File: src/rtl/fp_div_requester_pkg.sv
// Shared types and constants for the FP divide requester.
package fp_div_requester_pkg;

    localparam int unsigned WordWidth  = 32;
    localparam int unsigned DivLatency = 7;

    typedef enum logic [1:0] {
        StFlush,
        StIdle,
        StIssue,
        StWait
    } state_e;

endpackage

File: src/rtl/fp_pair_fifo.sv
// Synchronous FIFO holding (dividend, divisor) pairs awaiting issue.
module fp_pair_fifo
    import fp_div_requester_pkg::*;
#(
    parameter int unsigned DEPTH = 2,
    parameter int unsigned WIDTH = 2 * WordWidth
) (
    input  logic             clock,
    input  logic             reset,
    input  logic             push,
    input  logic [WIDTH-1:0] wdata,
    input  logic             pop,
    output logic [WIDTH-1:0] rdata,
    output logic             full,
    output logic             empty
);

    localparam int unsigned PtrW = (DEPTH > 1) ? $clog2(DEPTH) : 1;
    localparam int unsigned CntW = $clog2(DEPTH) + 1;

    logic [WIDTH-1:0] mem_q [DEPTH];
    logic [PtrW-1:0]  wr_ptr_q, rd_ptr_q;
    logic [CntW-1:0]  count_q;
    logic             do_push, do_pop;

    assign full    = (count_q == CntW'(DEPTH));
    assign empty   = (count_q == '0);
    assign do_push = push && !full;
    assign do_pop  = pop && !empty;
    assign rdata   = mem_q[rd_ptr_q];

    // Pointers wrap naturally because DEPTH is a power of two.
    always_ff @(posedge clock) begin
        if (reset) begin
            wr_ptr_q <= '0;
            rd_ptr_q <= '0;
            count_q  <= '0;
        end else begin
            if (do_push) wr_ptr_q <= wr_ptr_q + PtrW'(1);
            if (do_pop)  rd_ptr_q <= rd_ptr_q + PtrW'(1);
            if (do_push && !do_pop) begin
                count_q <= count_q + CntW'(1);
            end else if (!do_push && do_pop) begin
                count_q <= count_q - CntW'(1);
            end
        end
    end

    always_ff @(posedge clock) begin
        if (do_push) mem_q[wr_ptr_q] <= wdata;
    end

endmodule

File: src/rtl/fp_div_requester.sv
// Buffers operand pairs, drives the start/done FP divider handshake and
// returns quotients in order, with a watchdog against a hung divider.
module fp_div_requester
    import fp_div_requester_pkg::*;
#(
    parameter int unsigned FIFO_DEPTH     = 2,
    parameter int unsigned TIMEOUT_CYCLES = 16,
    parameter int unsigned FLUSH_CYCLES   = 8
) (
    input  logic                 clock,
    input  logic                 reset,
    input  logic                 in_valid,
    output logic                 in_ready,
    input  logic [WordWidth-1:0] in_dataa,
    input  logic [WordWidth-1:0] in_datab,
    output logic                 out_valid,
    input  logic                 out_ready,
    output logic [WordWidth-1:0] out_result,
    output logic                 div_clk_en,
    output logic [WordWidth-1:0] div_dataa,
    output logic [WordWidth-1:0] div_datab,
    input  logic [WordWidth-1:0] div_result,
    input  logic                 div_done,
    output logic                 timeout_err
);

    // A watchdog shorter than the divider latency would abort every operation.
    localparam int unsigned TimeoutLim =
        (TIMEOUT_CYCLES > DivLatency) ? TIMEOUT_CYCLES : DivLatency + 1;
    localparam int unsigned CntMax = (TimeoutLim > FLUSH_CYCLES) ? TimeoutLim : FLUSH_CYCLES;
    localparam int unsigned CntW   = $clog2(CntMax + 1);
    localparam logic [CntW-1:0] TimeoutVal = CntW'(TimeoutLim);
    localparam logic [CntW-1:0] FlushLast  = CntW'(FLUSH_CYCLES - 1);

    state_e                 state_q, state_d;
    logic [CntW-1:0]        cnt_q, cnt_d;
    logic [WordWidth-1:0]   dataa_q, dataa_d, datab_q, datab_d;
    logic [WordWidth-1:0]   result_q, result_d;
    logic                   valid_q, valid_d;
    logic                   err_q, err_d;
    logic                   fifo_push, fifo_pop, fifo_full, fifo_empty;
    logic [2*WordWidth-1:0] fifo_rdata;

    assign in_ready    = (state_q != StFlush) && !fifo_full;
    assign fifo_push   = in_valid && in_ready;
    assign div_clk_en  = (state_q == StIssue);
    assign div_dataa   = dataa_q;
    assign div_datab   = datab_q;
    assign out_valid   = valid_q;
    assign out_result  = result_q;
    assign timeout_err = err_q;

    fp_pair_fifo #(
        .DEPTH (FIFO_DEPTH),
        .WIDTH (2 * WordWidth)
    ) u_fifo (
        .clock (clock),
        .reset (reset),
        .push  (fifo_push),
        .wdata ({in_dataa, in_datab}),
        .pop   (fifo_pop),
        .rdata (fifo_rdata),
        .full  (fifo_full),
        .empty (fifo_empty)
    );

    always_comb begin
        state_d  = state_q;
        cnt_d    = cnt_q;
        dataa_d  = dataa_q;
        datab_d  = datab_q;
        result_d = result_q;
        valid_d  = valid_q;
        err_d    = err_q;
        fifo_pop = 1'b0;
        if (out_ready) valid_d = 1'b0;

        unique case (state_q)
            StFlush: begin
                if (cnt_q == FlushLast) begin
                    cnt_d   = '0;
                    state_d = StIdle;
                end else begin
                    cnt_d = cnt_q + CntW'(1);
                end
            end
            StIdle: begin
                cnt_d = '0;
                if (!fifo_empty && (!valid_q || out_ready)) begin
                    fifo_pop = 1'b1;
                    dataa_d  = fifo_rdata[2*WordWidth-1:WordWidth];
                    datab_d  = fifo_rdata[WordWidth-1:0];
                    state_d  = StIssue;
                end
            end
            StIssue: begin
                cnt_d   = '0;
                state_d = StWait;
            end
            StWait: begin
                // A done coincident with expiry still counts as success.
                if (div_done) begin
                    valid_d  = 1'b1;
                    result_d = div_result;
                    state_d  = StIdle;
                end else if (cnt_q == TimeoutVal) begin
                    err_d   = 1'b1;
                    cnt_d   = '0;
                    state_d = StFlush;
                end else begin
                    cnt_d = cnt_q + CntW'(1);
                end
            end
            default: begin
                cnt_d   = '0;
                state_d = StFlush;
            end
        endcase
    end

    always_ff @(posedge clock) begin
        if (reset) begin
            state_q  <= StFlush;
            cnt_q    <= '0;
            dataa_q  <= '0;
            datab_q  <= '0;
            result_q <= '0;
            valid_q  <= 1'b0;
            err_q    <= 1'b0;
        end else begin
            state_q  <= state_d;
            cnt_q    <= cnt_d;
            dataa_q  <= dataa_d;
            datab_q  <= datab_d;
            result_q <= result_d;
            valid_q  <= valid_d;
            err_q    <= err_d;
        end
    end

endmodule

File: config.mk
export PLATFORM = ihp-sg13g2
export DESIGN_NAME = fp_div_requester
export DESIGN_NICKNAME = d
export VERILOG_FILES = /design/src/rtl/fp_div_requester_pkg.sv /design/src/rtl/fp_pair_fifo.sv /design/src/rtl/fp_div_requester.sv
export SDC_FILE = /design/constraint.sdc
export NUM_CORES = 1
export LEC_CHECK = 0
export BUFFER_PORTS_ARGS = -buffer_cell sg13g2_buf_2
export CORE_ASPECT_RATIO = 0.75
export CORE_MARGIN = 35
export CORE_UTILIZATION = 35
export DETAILED_ROUTE_END_ITERATION = 6
export SYNTH_ARGS = -nofsm -noshare
export SYNTH_HDL_FRONTEND = slang
export SYNTH_HIERARCHICAL = 1
export SYNTH_SLANG_ARGS = --single-unit
File: constraint.sdc
create_clock -name clock -period 4.1 [get_ports clock]
set_input_delay 1.025 -clock clock [delete_from_list [all_inputs] [get_ports clock]]
set_output_delay 1.025 -clock clock [all_outputs]
set_load 0.01 [all_outputs]
# ---- Word level (Yosys, flattened, before mapping)
# Memories as Yosys holds them, arrays and structs flattened. A register that Yosys moved wholly into a read port is not among the register bits.
# Index checks and enable logic that the tools add are counted.
dict set report totals {
  ff_bits 45
  ramBits 128
  inputBits 101
  out_inout_bits 100
  word_cells 65
  mem_count 1
}
dict set report classes {
  add_sub_neg 5
  eq_ne 10
  n_mux 18
  n_bitwise 1
  reduce_logical 22
}
# name words width read_ports rd_clocked_by_memory_dff write_ports line_no
set mem_list {}
lappend mem_list {u_fifo.mem_q 2 64 1 1 1 fp_pair_fifo.sv:21} ;# logic [WIDTH-1:0] mem_q [DEPTH];
# cell count
set op_table {}
lappend op_table {{$mux W5} 3}
lappend op_table {{$pmux W5 S3} 1}
lappend op_table {{$mux W2} 6}
lappend op_table {{$pmux W2 S4} 1}
lappend op_table {{$logic_and A1 B1 Y1} 7}
lappend op_table {{$mux W1} 7}
lappend op_table {{$eq A2 B2 Y1 const B} 3}
lappend op_table {{$ne A2 B2 Y1 const B} 3}
lappend op_table {{$reduce_and A3 Y1} 2}
lappend op_table {{$add A5 B1 Y5 const B} 1}
lappend op_table {{$eq A5 B3 Y1 const B} 1}
lappend op_table {{$eq A5 B5 Y1 const B} 1}
lappend op_table {{$logic_not A1 Y1} 5}
lappend op_table {{$logic_not A2 Y1} 2}
lappend op_table {{$reduce_and A2 Y1} 2}
lappend op_table {{$reduce_bool A2 Y1} 2}
lappend op_table {{$ne A3 B3 Y1 const B} 1}
lappend op_table {{$add A1 B1 Y1 const B} 2}
lappend op_table {{$add A2 B1 Y2 const B} 1}
lappend op_table {{$eq A2 B1 Y1 const B} 1}
lappend op_table {{$reduce_or A2 Y1} 1}
lappend op_table {{$sub A2 B1 Y2 const B} 1}
lappend op_table {{$logic_or A1 B1 Y1} 1}
lappend op_table {{$not A1 Y1} 1}

# ---- Longest topological paths before layout
# Gate-level depths: netlist of run 1.
dict set report logic_depth {
  ltp_word 9
  depth_mapped 11
  ltp_nobuf 7
}

# ---- Modules after synthesis
# Netlist of run 1, hierarchy kept.
# mod n_inst cells_per_inst area_each_um2 seq_area_each_um2
set by_module_without_submodules {}
lappend by_module_without_submodules {fp_pair_fifo 1 374 11026.1 6515.5}
lappend by_module_without_submodules {fp_div_requester 1 485 8513.1 5143.8}

# ---- Worst setup path before layout of run 1
# Ideal clock, no wire load.
dict set report synth_path {
  kind {input to register}
  start {input port in_valid}
  end {memory u_fifo/mem_q[0][0] in the netlist's numbering}
  setup_ns 0.122
  arrival_time_ns 1.748
  t_required_ns 3.978
  path_slack_ns 2.230
  cell_stages 7
  path_buffers 3
  path_cell_list {and2_1 buf_16 inv_1 nor3_2 buf_8 buf_16 mux2_1}
}
dict set report synth_between {
  elab_chain_len 4
}
# element line_no
set synth_rtl {}
lappend synth_rtl {{start, declared} fp_div_requester.sv:12} ;# input logic in_valid,
lappend synth_rtl {{$logic_and A1 B1 Y1} fp_div_requester.sv:45} ;# assign fifo_push = in_valid && in_ready;
lappend synth_rtl {{$logic_and A1 B1 Y1} fp_pair_fifo.sv:28} ;# assign do_push = push && !full;
lappend synth_rtl {{$mux W1} fp_pair_fifo.sv:50} ;# if (do_push) mem_q[wr_ptr_q] <= wdata;
lappend synth_rtl {{$mux W1 (implied by the code)} fp_pair_fifo.sv:50}
lappend synth_rtl {{end, declared} fp_pair_fifo.sv:21}
# Every way passes these cells.

# ---- Final worst setup path of run 1
dict set report layout_path {
  start {input port in_valid}
  end {memory u_fifo/mem_q[0][2] in the netlist's numbering}
}
dict set report layout_between {
  elab_chain_len 4
}
# element line_no
set layout_rtl {}
lappend layout_rtl {{$logic_and A1 B1 Y1} fp_div_requester.sv:45}
lappend layout_rtl {{named net fifo_push} fp_div_requester.sv:41} ;# logic fifo_push, fifo_pop, fifo_full, fifo_empty;
lappend layout_rtl {{$logic_and A1 B1 Y1} fp_pair_fifo.sv:28}
lappend layout_rtl {{$mux W1} fp_pair_fifo.sv:50}
lappend layout_rtl {{$mux W1 (implied by the code)} fp_pair_fifo.sv:50}
# The timed path passes the listed nets, and every way through them passes these cells.

==> results.yml, run 1 <==
sta:
  fin_setup_tns_ns: 0
  final.hold.worst_slack_ns: 0.294
  timing_worst_slew_pin_value_ns: 0.411
  clock-skew-final_ns: 0.00640
  final-hold-violation-count: 0
  rsz0062_at_grt: "false"
  timing.max_slew.rel_slack: 0.836
  report.final.setup_viol: 0
  pins_over_their_fanout_limit: 0
  clock.fmax_mhz: 449
  final-max-slew-violation-count: 0
  portion_of_the_clock_cycle_consumed_by_the_worst_path_in_the_final_layout: 0.543
  fin_crit_ns: 2.23
logic_synthesis:
  synth-warning-count: 4
  syn-cell-area_um2: 19500
  synth.avg_cell_area_um2: 22.7
  postSynth.topFlopCell: "dfrbpq_1"
  post_synth_most_frequent_cells: "dfrbpq_1 (238), mux2_1 (193), nand2_1 (131)"
  synthCells: 859
  yosys.cell_count.top_type: "dfrbpq_1"
  library_cell_occupying_the_most_area_in_the_post_synthesis_netlist: "dfrbpq_1"
  ys_types: 33
  ys_top_cells_by_area: "dfrbpq_1 (60%), mux2_1 (18%), a21oi_1 (4.9%), nand2_1 (4.9%), buf_16 (3.3%)"
  synth_largest_type_area_fraction: 0.597
  synth_seq_cells: 238
  synth.yosys.seq_area_share: 0.597
clock_tree:
  cts.clk_slew.worst_paths_ns: 0.02
  cts.sink_count: 238
  clkLatencyLatePin_ns: 0.30
  ctsLongestPathBuffers: 3
  cts_tree: "done"
  cts_buffers: 39
  cts.hold.buffers_added: 0
  cts-root-buf: "buf_8"
  postCtsSetupRepairBufs: 0
  cts_htree_levels: 3
  post_cts.resized_instances: 0
route:
  post_drt_via_cell_ratio: 5.19
  firstDrtPassIters: 4
  drc_errors_left: 0
  ant_nets: 0
  num_vias: 7049
  detail_route.wl_per_cell_um: 29.0
  drt-total-wl_um: 39300
  detailedRoute.firstIterationViolations: 234
power_and_ir_drop:
  power.density_cell_area_nw_per_um2: 256
  p_total_mw: 6.16
  power.leakage_nw: 2040
  peakVddDrop_v: 0.00368
layout:
  fillers: 3200
  ff_latch_area_um2: 11700
  antenna-diode-count: 0
  core_util_final: 0.441
  nNetsFinal: 1458
  layout-drive-gt1-share: 0.185
  areaGrowthSynthToFinish_pct: 23.4
  final_cell_count_no_fill: 1358
  multi_input_comb_area_um2: 6610
global_route:
  first_global_vias: 7945
  track_usage: 0.0537
  largest_net_degree_at_the_start_of_global_routing: 9
  antenna_found_initial: 0
  grt_pass1_wl_um: 58000
  residual_overflow_from_global_routing: 0
place:
  hpwl_um: 31600
  dpl.cell_count: 1316
  port_buffers: 200
  place_congestion: 0.561
critical_path:
  critical_path.slowest_cell: "nor3_2"
  cp-start-kind: "input port"
  crit_path_max_incr_delay_ns: 0.35
  critPathMostFrequentCell: "buf_1"
  crit_path_end_kind: "flop"
  cp.buffers_inverters: 4
  crit_path_max_fanout: 8
  crit_start: "in_valid"
  timing.critical_path.max_delay_family: "buffers and inverters"
  crit-reg2reg-launch: "state_q[0]"
  timing.critical_path.arrival_ns: 2.40
  timing.critical_path.cells: "buf_2 > and2_1 > inv_1 > nor3_2 > buf_1 > buf_1 > mux2_1"
  timing.critical_path.required_ns: 4.27
  critPathKind: "input port to flop"
die:
  die_w_um: 343
  start_util: 0.358
  core-area_um2: 54600
  floorplan.io_pins: 201
  floorplan.tapcells: 0
  rows: 53
  die_footprint_um2: 94100
  die_height_um: 275
min_path:
  holdCritStartpoint: "out_result[20]"
  hold_class: "flop to flop"
run_status:
  status: "finished, final reports clean"
run:
  maxCapViolCount: 0
routing by layer:
layer   vias to the layer above  track usage  wire length (µm)
Metal5                        -            0                 0
Metal2                     3144        0.115             19300
Metal1                     3877            -                 -
Metal4                        0     0.000485               267
Metal3                       28        0.100             19700
placed cells by master, fill, tap and decap left out, types with 3 or more instances in the layout:
cell,n
nand3_1,5
nand2b_1,68
dfrbpq_1,238
inv_1,6
nor2_1,12
and2_1,5
nor3_1,3
buf_8,9
tiehi,238
a21oi_1,105
mux2_1,193
o21ai_1,6
buf_2,204
nand2_1,131
xnor2_1,3
buf_1,76
buf_16,32
worst min-delay path, cell delays in order, from the launching register on:
cell and delay [ns]:
dfrbpq_1 0.17, nand2_1 0.03, a21oi_1 0.05
layout make-up:
cell class	instances	share of cell area
inverter	7	0.00181
timing repair buffer	280	0.0996
clock buffer	41	0.0690
clock inverter	1	0.000301
tie	238	0.0716
multi-input combinational	553	0.274
sequential	238	0.484
sequential cells by signal, indices dropped and copies added, names as in the netlist, named ones only:
register	cells
u_fifo/mem_q	128
div_dataa	32
div_datab	32
out_result	32
cnt_q	5
state_q	2
u_fifo/count_q	2
out_valid	1
timeout_err	1
u_fifo/rd_ptr_q	1
u_fifo/wr_ptr_q	1
path summary, 6_finish.rpt:
kind	to	slack [ns]	depth (start not counted)
worst max-delay path	u_fifo/mem_q[0][2]	1.87	7
worst min-delay path	out_result[20]	0.29	2
worst max register to register	u_fifo/mem_q[0][2]	2.07	8
worst min register to register	out_result[20]	0.29	2
cells by family after synthesis:
group | count (synthesis) | synth area share
AOI/OAI and AO/OA | 115 | 0.0540
xor gates and xnor gates | 5 | 0.00371
buffers and inverters | 66 | 0.0644
DFF | 238 | 0.597
muxes | 193 | 0.179
other | 2 | 0.000743
and+or+nand+nor | 240 | 0.101
where the power goes:
group | internal, mW | switching (mW) | total, mW
Clock | 1.29 | 0.691 | 1.99
Sequential | 3.59 | 0.111 | 3.70
Combinational | 0.309 | 0.162 | 0.470
per-stage QoR:
| stage | cell area [µm²] | setup WS [ns] |
|---|---|---|
| finish | 24100 | 1.87 |
| global route | 24100 | 1.77 |
| CTS | 24100 | 1.86 |
| detailed placement | 22400 | 1.53 |
| global placement | 22400 | 1.57 |
| floorplan | 21300 | 2.23 |
No activity file was read; power rests on OpenSTA's default activity.
==> run 2: changes to the inputs <==
==> constraint.sdc (replaced) <==
create_clock -name clock -period 2.05 [get_ports clock]
set_input_delay 0.5125 -clock clock [delete_from_list [all_inputs] [get_ports clock]]
set_output_delay 0.5125 -clock clock [all_outputs]
set_load 0.01 [all_outputs]
==> run 2 against run 1 <==
Against the previous run:
- critical path depth grew 1
- largest cell class unchanged
- global-route usage is essentially flat
- register-to-register slack lost 1.7 ns
==> results.yml, run 2 (synthesized netlist as in run 1, its figures left out) <==
global_route:
  residual_overflow_from_global_routing: 0
  antenna_found_initial: 0
  track_usage: 0.0534
  largest_net_degree_at_the_start_of_global_routing: 9
  first_global_vias: 8084
  grt_pass1_wl_um: 57600
layout:
  layout-drive-gt1-share: 0.191
  nNetsFinal: 1475
  ff_latch_area_um2: 11700
  fillers: 3208
  core_util_final: 0.445
  areaGrowthSynthToFinish_pct: 24.3
  multi_input_comb_area_um2: 6610
  largest-register: "u_fifo/mem_q"
  layout.cells.most_common_list: "dfrbpq_1 (238), tiehi (238), buf_2 (213)"
  largest_register_ff_count: 128
  antenna-diode-count: 0
sta:
  final.hold.worst_slack_ns: 0.290
  fin_crit_ns: 1.71
  report.final.setup_viol: 0
  timing_worst_slew_pin_value_ns: 0.416
  pins_over_their_fanout_limit: 0
  final-max-slew-violation-count: 0
  final-hold-violation-count: 0
  portion_of_the_clock_cycle_consumed_by_the_worst_path_in_the_final_layout: 0.832
  clock-skew-final_ns: 0.00665
  clock.fmax_mhz: 586
  rsz0062_at_grt: "false"
  postLayoutSetupSlackWorst_ns: 0.344
  timing.max_slew.rel_slack: 0.834
  fin_setup_tns_ns: 0
die:
  start_util: 0.358
  die_height_um: 275
  die_footprint_um2: 94100
  core-area_um2: 54600
  floorplan.io_pins: 201
  floorplan.tapcells: 0
  die_w_um: 343
  rows: 53
clock_tree:
  post_cts.resized_instances: 0
  cts.hold.buffers_added: 0
  cts.clk_slew.worst_paths_ns: 0.03
  clkLatencyLatePin_ns: 0.29
  postCtsSetupRepairBufs: 0
  cts-root-buf: "buf_8"
  ctsLongestPathBuffers: 3
  cts_htree_levels: 3
  cts_buffers: 39
  cts_tree: "done"
  cts.sink_count: 238
critical_path:
  crit-reg2reg-launch: "state_q[0]"
  worstRegToRegCells: 8
  timing.critical_path.required_ns: 2.22
  timing.rr.end: "u_fifo/mem_q[0][56]"
  crit_path_end_kind: "flop"
  critPathKind: "flop to flop"
  cp-start-kind: "flop"
  worst-r2r-setup-slack_ns: 0.34
  crit_path_max_fanout: 8
  timing.critical_path.arrival_ns: 1.88
power_and_ir_drop:
  power.density_cell_area_nw_per_um2: 508
  power.leakage_nw: 2040
  peakVddDrop_v: 0.0124
min_path:
  min_delay_path_depth: 2
  worst_hold_path.endpoint: "timeout_err"
  hold_class: "flop to flop"
  holdCritStartpoint: "timeout_err"
route:
  drt-total-wl_um: 39300
  detailedRoute.firstIterationViolations: 258
  num_vias: 7074
  top_signal_layer_used: "Metal4"
  post_drt_via_cell_ratio: 5.14
  metal4_wirelength_um: 132
  metal3RoutedLength_um: 19800
  firstDrtPassIters: 6
  wl_metal2_um: 19300
  ant_nets: 0
  drc_errors_left: 0
  detail_route.wl_per_cell_um: 28.5
place:
  hpwl_um: 31500
  port_buffers: 200
  place_congestion: 0.563
  pre_cts_slack_ns: 0.208
run:
  maxCapViolCount: 0
run_status:
  status: "finished, final reports clean"
## run 2: changes by cell type in the layout (fill, tap and decap cells not counted), sizes merged
cell and change:
buf +17
## run 2: layout make-up
class	count	area share
Sequential cell	238	0.480
Multi-Input combinational cell	553	0.272
Clock inverter	1	0.000299
Clock buffer	41	0.0685
Tie cell	238	0.0711
Timing Repair Buffer	297	0.106
Inverter	7	0.00179
## run 2: worst max path at each step
| stage | from | endpoint | slack (ns) |
|---|---|---|---|
| 6_report | state_q[0] | u_fifo/mem_q[0][56] | 0.34 |
| 5_1_grt | state_q[0] | u_fifo/mem_q[0][31] | 0.19 |
| 4_1_cts | state_q[0] | u_fifo/mem_q[0][48] | 0.33 |
| 3_5_place_dp | out_ready | div_datab[4] | 0.21 |
| 3_3_place_gp | out_ready | div_datab[7] | 0.23 |
| 2_1_floorplan | u_fifo/count_q[0] | u_fifo/mem_q[0][0] | 0.66 |
## run 2: power by group
part           internal (mW)  switching (mW)  total, mW
Sequential              7.19           0.224       7.41
Combinational          0.621           0.343      0.964
Clock                   2.59            1.37       3.96
Total                   10.4            1.94       12.3
## run 2: worst max-delay path, stage by stage, from the launching register on
cell and delay [ns]:
dfrbpq_1 0.26, nor2_1 0.16, nor2_1 0.10, and2_1 0.19, inv_1 0.09, nor3_2 0.13, buf_2 0.18, buf_1 0.25
mux2_1 0.22
## run 2: metrics by stage
step	instances	instance area, µm²	power, mW
2_1_floorplan	1095	21300	8.13
3_3_place_gp	1333	22600	8.40
5_1_grt	1375	24300	12.7
4_1_cts	1375	24300	12.4
6_report	1375	24300	12.3
3_5_place_dp	1333	22600	8.42
## run 2: per-layer routing
metal   GRT usage  up-vias
Metal5          0        -
Metal1          -     3899
Metal4          0        0
Metal3      0.101       22
Metal2      0.114     3153
==> run 3: changes to the inputs <==
==> constraint.sdc (replaced) <==
create_clock -name clock -period 1.45 [get_ports clock]
set_input_delay 0.3625 -clock clock [delete_from_list [all_inputs] [get_ports clock]]
set_output_delay 0.3625 -clock clock [all_outputs]
set_load 0.01 [all_outputs]
==> run 3 against run 2 <==
Against the previous run:
- die area did not move
- sequential cell count is the same
- design area up 1.5%
- via count barely moved
- critical path type unchanged
- largest cell class unchanged
- clock skew rose by 0.00053 ns
- register-to-register slack lost 0.20 ns
- critical path depth is 2 higher
- wire length up 0.22%
- total power grew 41%
==> results.yml, run 3 (synthesized netlist as in run 1, its figures left out) <==
run_status:
  status: "finished, final reports clean"
route:
  firstDrtPassIters: 4
  detail_route.wl_per_cell_um: 28.5
  num_vias: 7079
  post_drt_via_cell_ratio: 5.13
  detailedRoute.firstIterationViolations: 247
  drc_errors_left: 0
  ant_nets: 0
  drt-total-wl_um: 39300
clock_tree:
  cts_tree: "done"
  ctsLongestPathBuffers: 3
  cts.hold.buffers_added: 0
  cts_buffers: 39
  cts_htree_levels: 3
  cts.clk_slew.worst_paths_ns: 0.03
  clkLatencyLatePin_ns: 0.30
  cts.sink_count: 238
  cts-root-buf: "buf_8"
layout:
  largest_register_ff_count: 128
  nNetsFinal: 1481
  largest-register: "u_fifo/mem_q"
  layout-drive-gt1-share: 0.211
  final_cell_count_no_fill: 1381
  areaGrowthSynthToFinish_pct: 26.1
  antenna-diode-count: 0
  layout.cells.most_common_list: "dfrbpq_1 (238), tiehi (238), buf_2 (217)"
die:
  die_height_um: 275
  die_footprint_um2: 94100
  floorplan.io_pins: 201
  core-area_um2: 54600
  start_util: 0.358
  die_w_um: 343
  floorplan.tapcells: 0
  rows: 53
critical_path:
  crit_path_end_kind: "flop"
  timing.critical_path.required_ns: 1.63
  critPathKind: "flop to flop"
  timing.critical_path.max_delay_family: "simple AND/OR/NAND/NOR gates"
  timing.critical_path.cells: "nand2b_2 > inv_4 > nor2_1 > and2_2 > inv_1 > nor3_2 > buf_2 > buf_8 > buf_4 > mux2_1"
  crit_path_max_fanout: 8
  timing.critical_path.arrival_ns: 1.49
  cp.buffers_inverters: 5
  critical_path.slowest_cell: "dfrbpq_1"
  cp-start-kind: "flop"
  crit_path_max_incr_delay_ns: 0.18
  cp.depth: 10
  worstRegToRegCells: 10
sta:
  rsz0062_at_grt: "false"
  fin_setup_tns_ns: 0
  report.final.setup_viol: 0
  timing_worst_slew_pin_value_ns: 0.287
  fin_crit_ns: 1.31
  timing.max_slew.rel_slack: 0.885
  pins_over_their_fanout_limit: 0
  portion_of_the_clock_cycle_consumed_by_the_worst_path_in_the_final_layout: 0.903
  final-hold-violation-count: 0
  final-max-slew-violation-count: 0
  clock-skew-final_ns: 0.00718
  clock.fmax_mhz: 763
min_path:
  min_delay_path_depth: 3
  hold_class: "input port to flop"
global_route:
  grt_pass1_wl_um: 57800
  residual_overflow_from_global_routing: 0
  grt_most_used_layer: "Metal2"
  first_global_vias: 8008
  groute.layer.metal2.usage: 0.117
  largest_net_degree_at_the_start_of_global_routing: 9
  antenna_found_initial: 0
  grt.metal4_usage: 0
  grtUsagemetal3: 0.0992
  track_usage: 0.0537
place:
  place_congestion: 0.563
  hpwl_um: 31500
  port_buffers: 200
  dpl.cell_count: 1337
power_and_ir_drop:
  power.density_cell_area_nw_per_um2: 706
  peakVddDrop_v: 0.0105
  power.leakage_nw: 2030
run:
  maxCapViolCount: 0
## run 3: worst paths after layout
| path | from | to | slack, ns |
|---|---|---|---|
| min reg2reg | out_result[20] | out_result[20] | 0.29 |
| min | div_result[20] | out_result[20] | 0.23 |
| max | u_fifo/count_q[0] | u_fifo/mem_q[0][26] | 0.14 |
| max reg2reg | u_fifo/count_q[0] | u_fifo/mem_q[0][26] | 0.14 |
## run 3: cell type report
type                    instances  area, µm²
clock buffers                  41       1660
repair buffers                303       2940
tie cells                     238       1730
fillers                      3177      30000
multi-input cells             553       6610
inverters                       7       43.5
flip-flops and latches        238      11700
clock inverters                 1       7.26
## run 3: metal layers
layer,up-vias,routed length [µm]
Metal2,3145,19600
Metal4,0,36
Metal1,3922,-
Metal3,12,19700
Metal5,-,0
## run 3: worst register-to-register path, stage delays in order (launching register included)
cell and delay, ns:
dfrbpq_1 0.18, nand2b_2 0.11, inv_4 0.04, nor2_1 0.08, and2_2 0.13, inv_1 0.05
nor3_2 0.11, buf_2 0.12, buf_8 0.08, buf_4 0.12, mux2_1 0.17
## run 3: repair_timing
action | 4_1_cts | 5_1_grt
pin swaps | 1 | 0
cloned | 0 | 0
setup buffers | 2 | 0
setup endpoints to repair | 23 | 16
gates resized for setup | 0 | 5
## run 3: metrics by stage
step           worst slack, ns  instance area [µm²]  power, mW   util  hold WS, ns
2_1_floorplan           0.0626                21300       11.5      -        0.295
3_3_place_gp           -0.0440                22900       11.9  0.420        0.283
3_5_place_dp           -0.0239                22900       11.9  0.420        0.288
4_1_cts                 0.0610                24600       17.5  0.451        0.204
5_1_grt                0.00720                24600       18.0  0.451        0.177
6_report                 0.140                24600       17.4  0.451        0.230
## run 3: report_power, final
group / total, mW / switching (mW) / internal (mW)
logic: 1.34 / 0.449 / 0.895
clock network: 5.59 / 1.93 / 3.66
registers: 10.5 / 0.316 / 10.2
total: 17.4 / 2.69 / 14.7
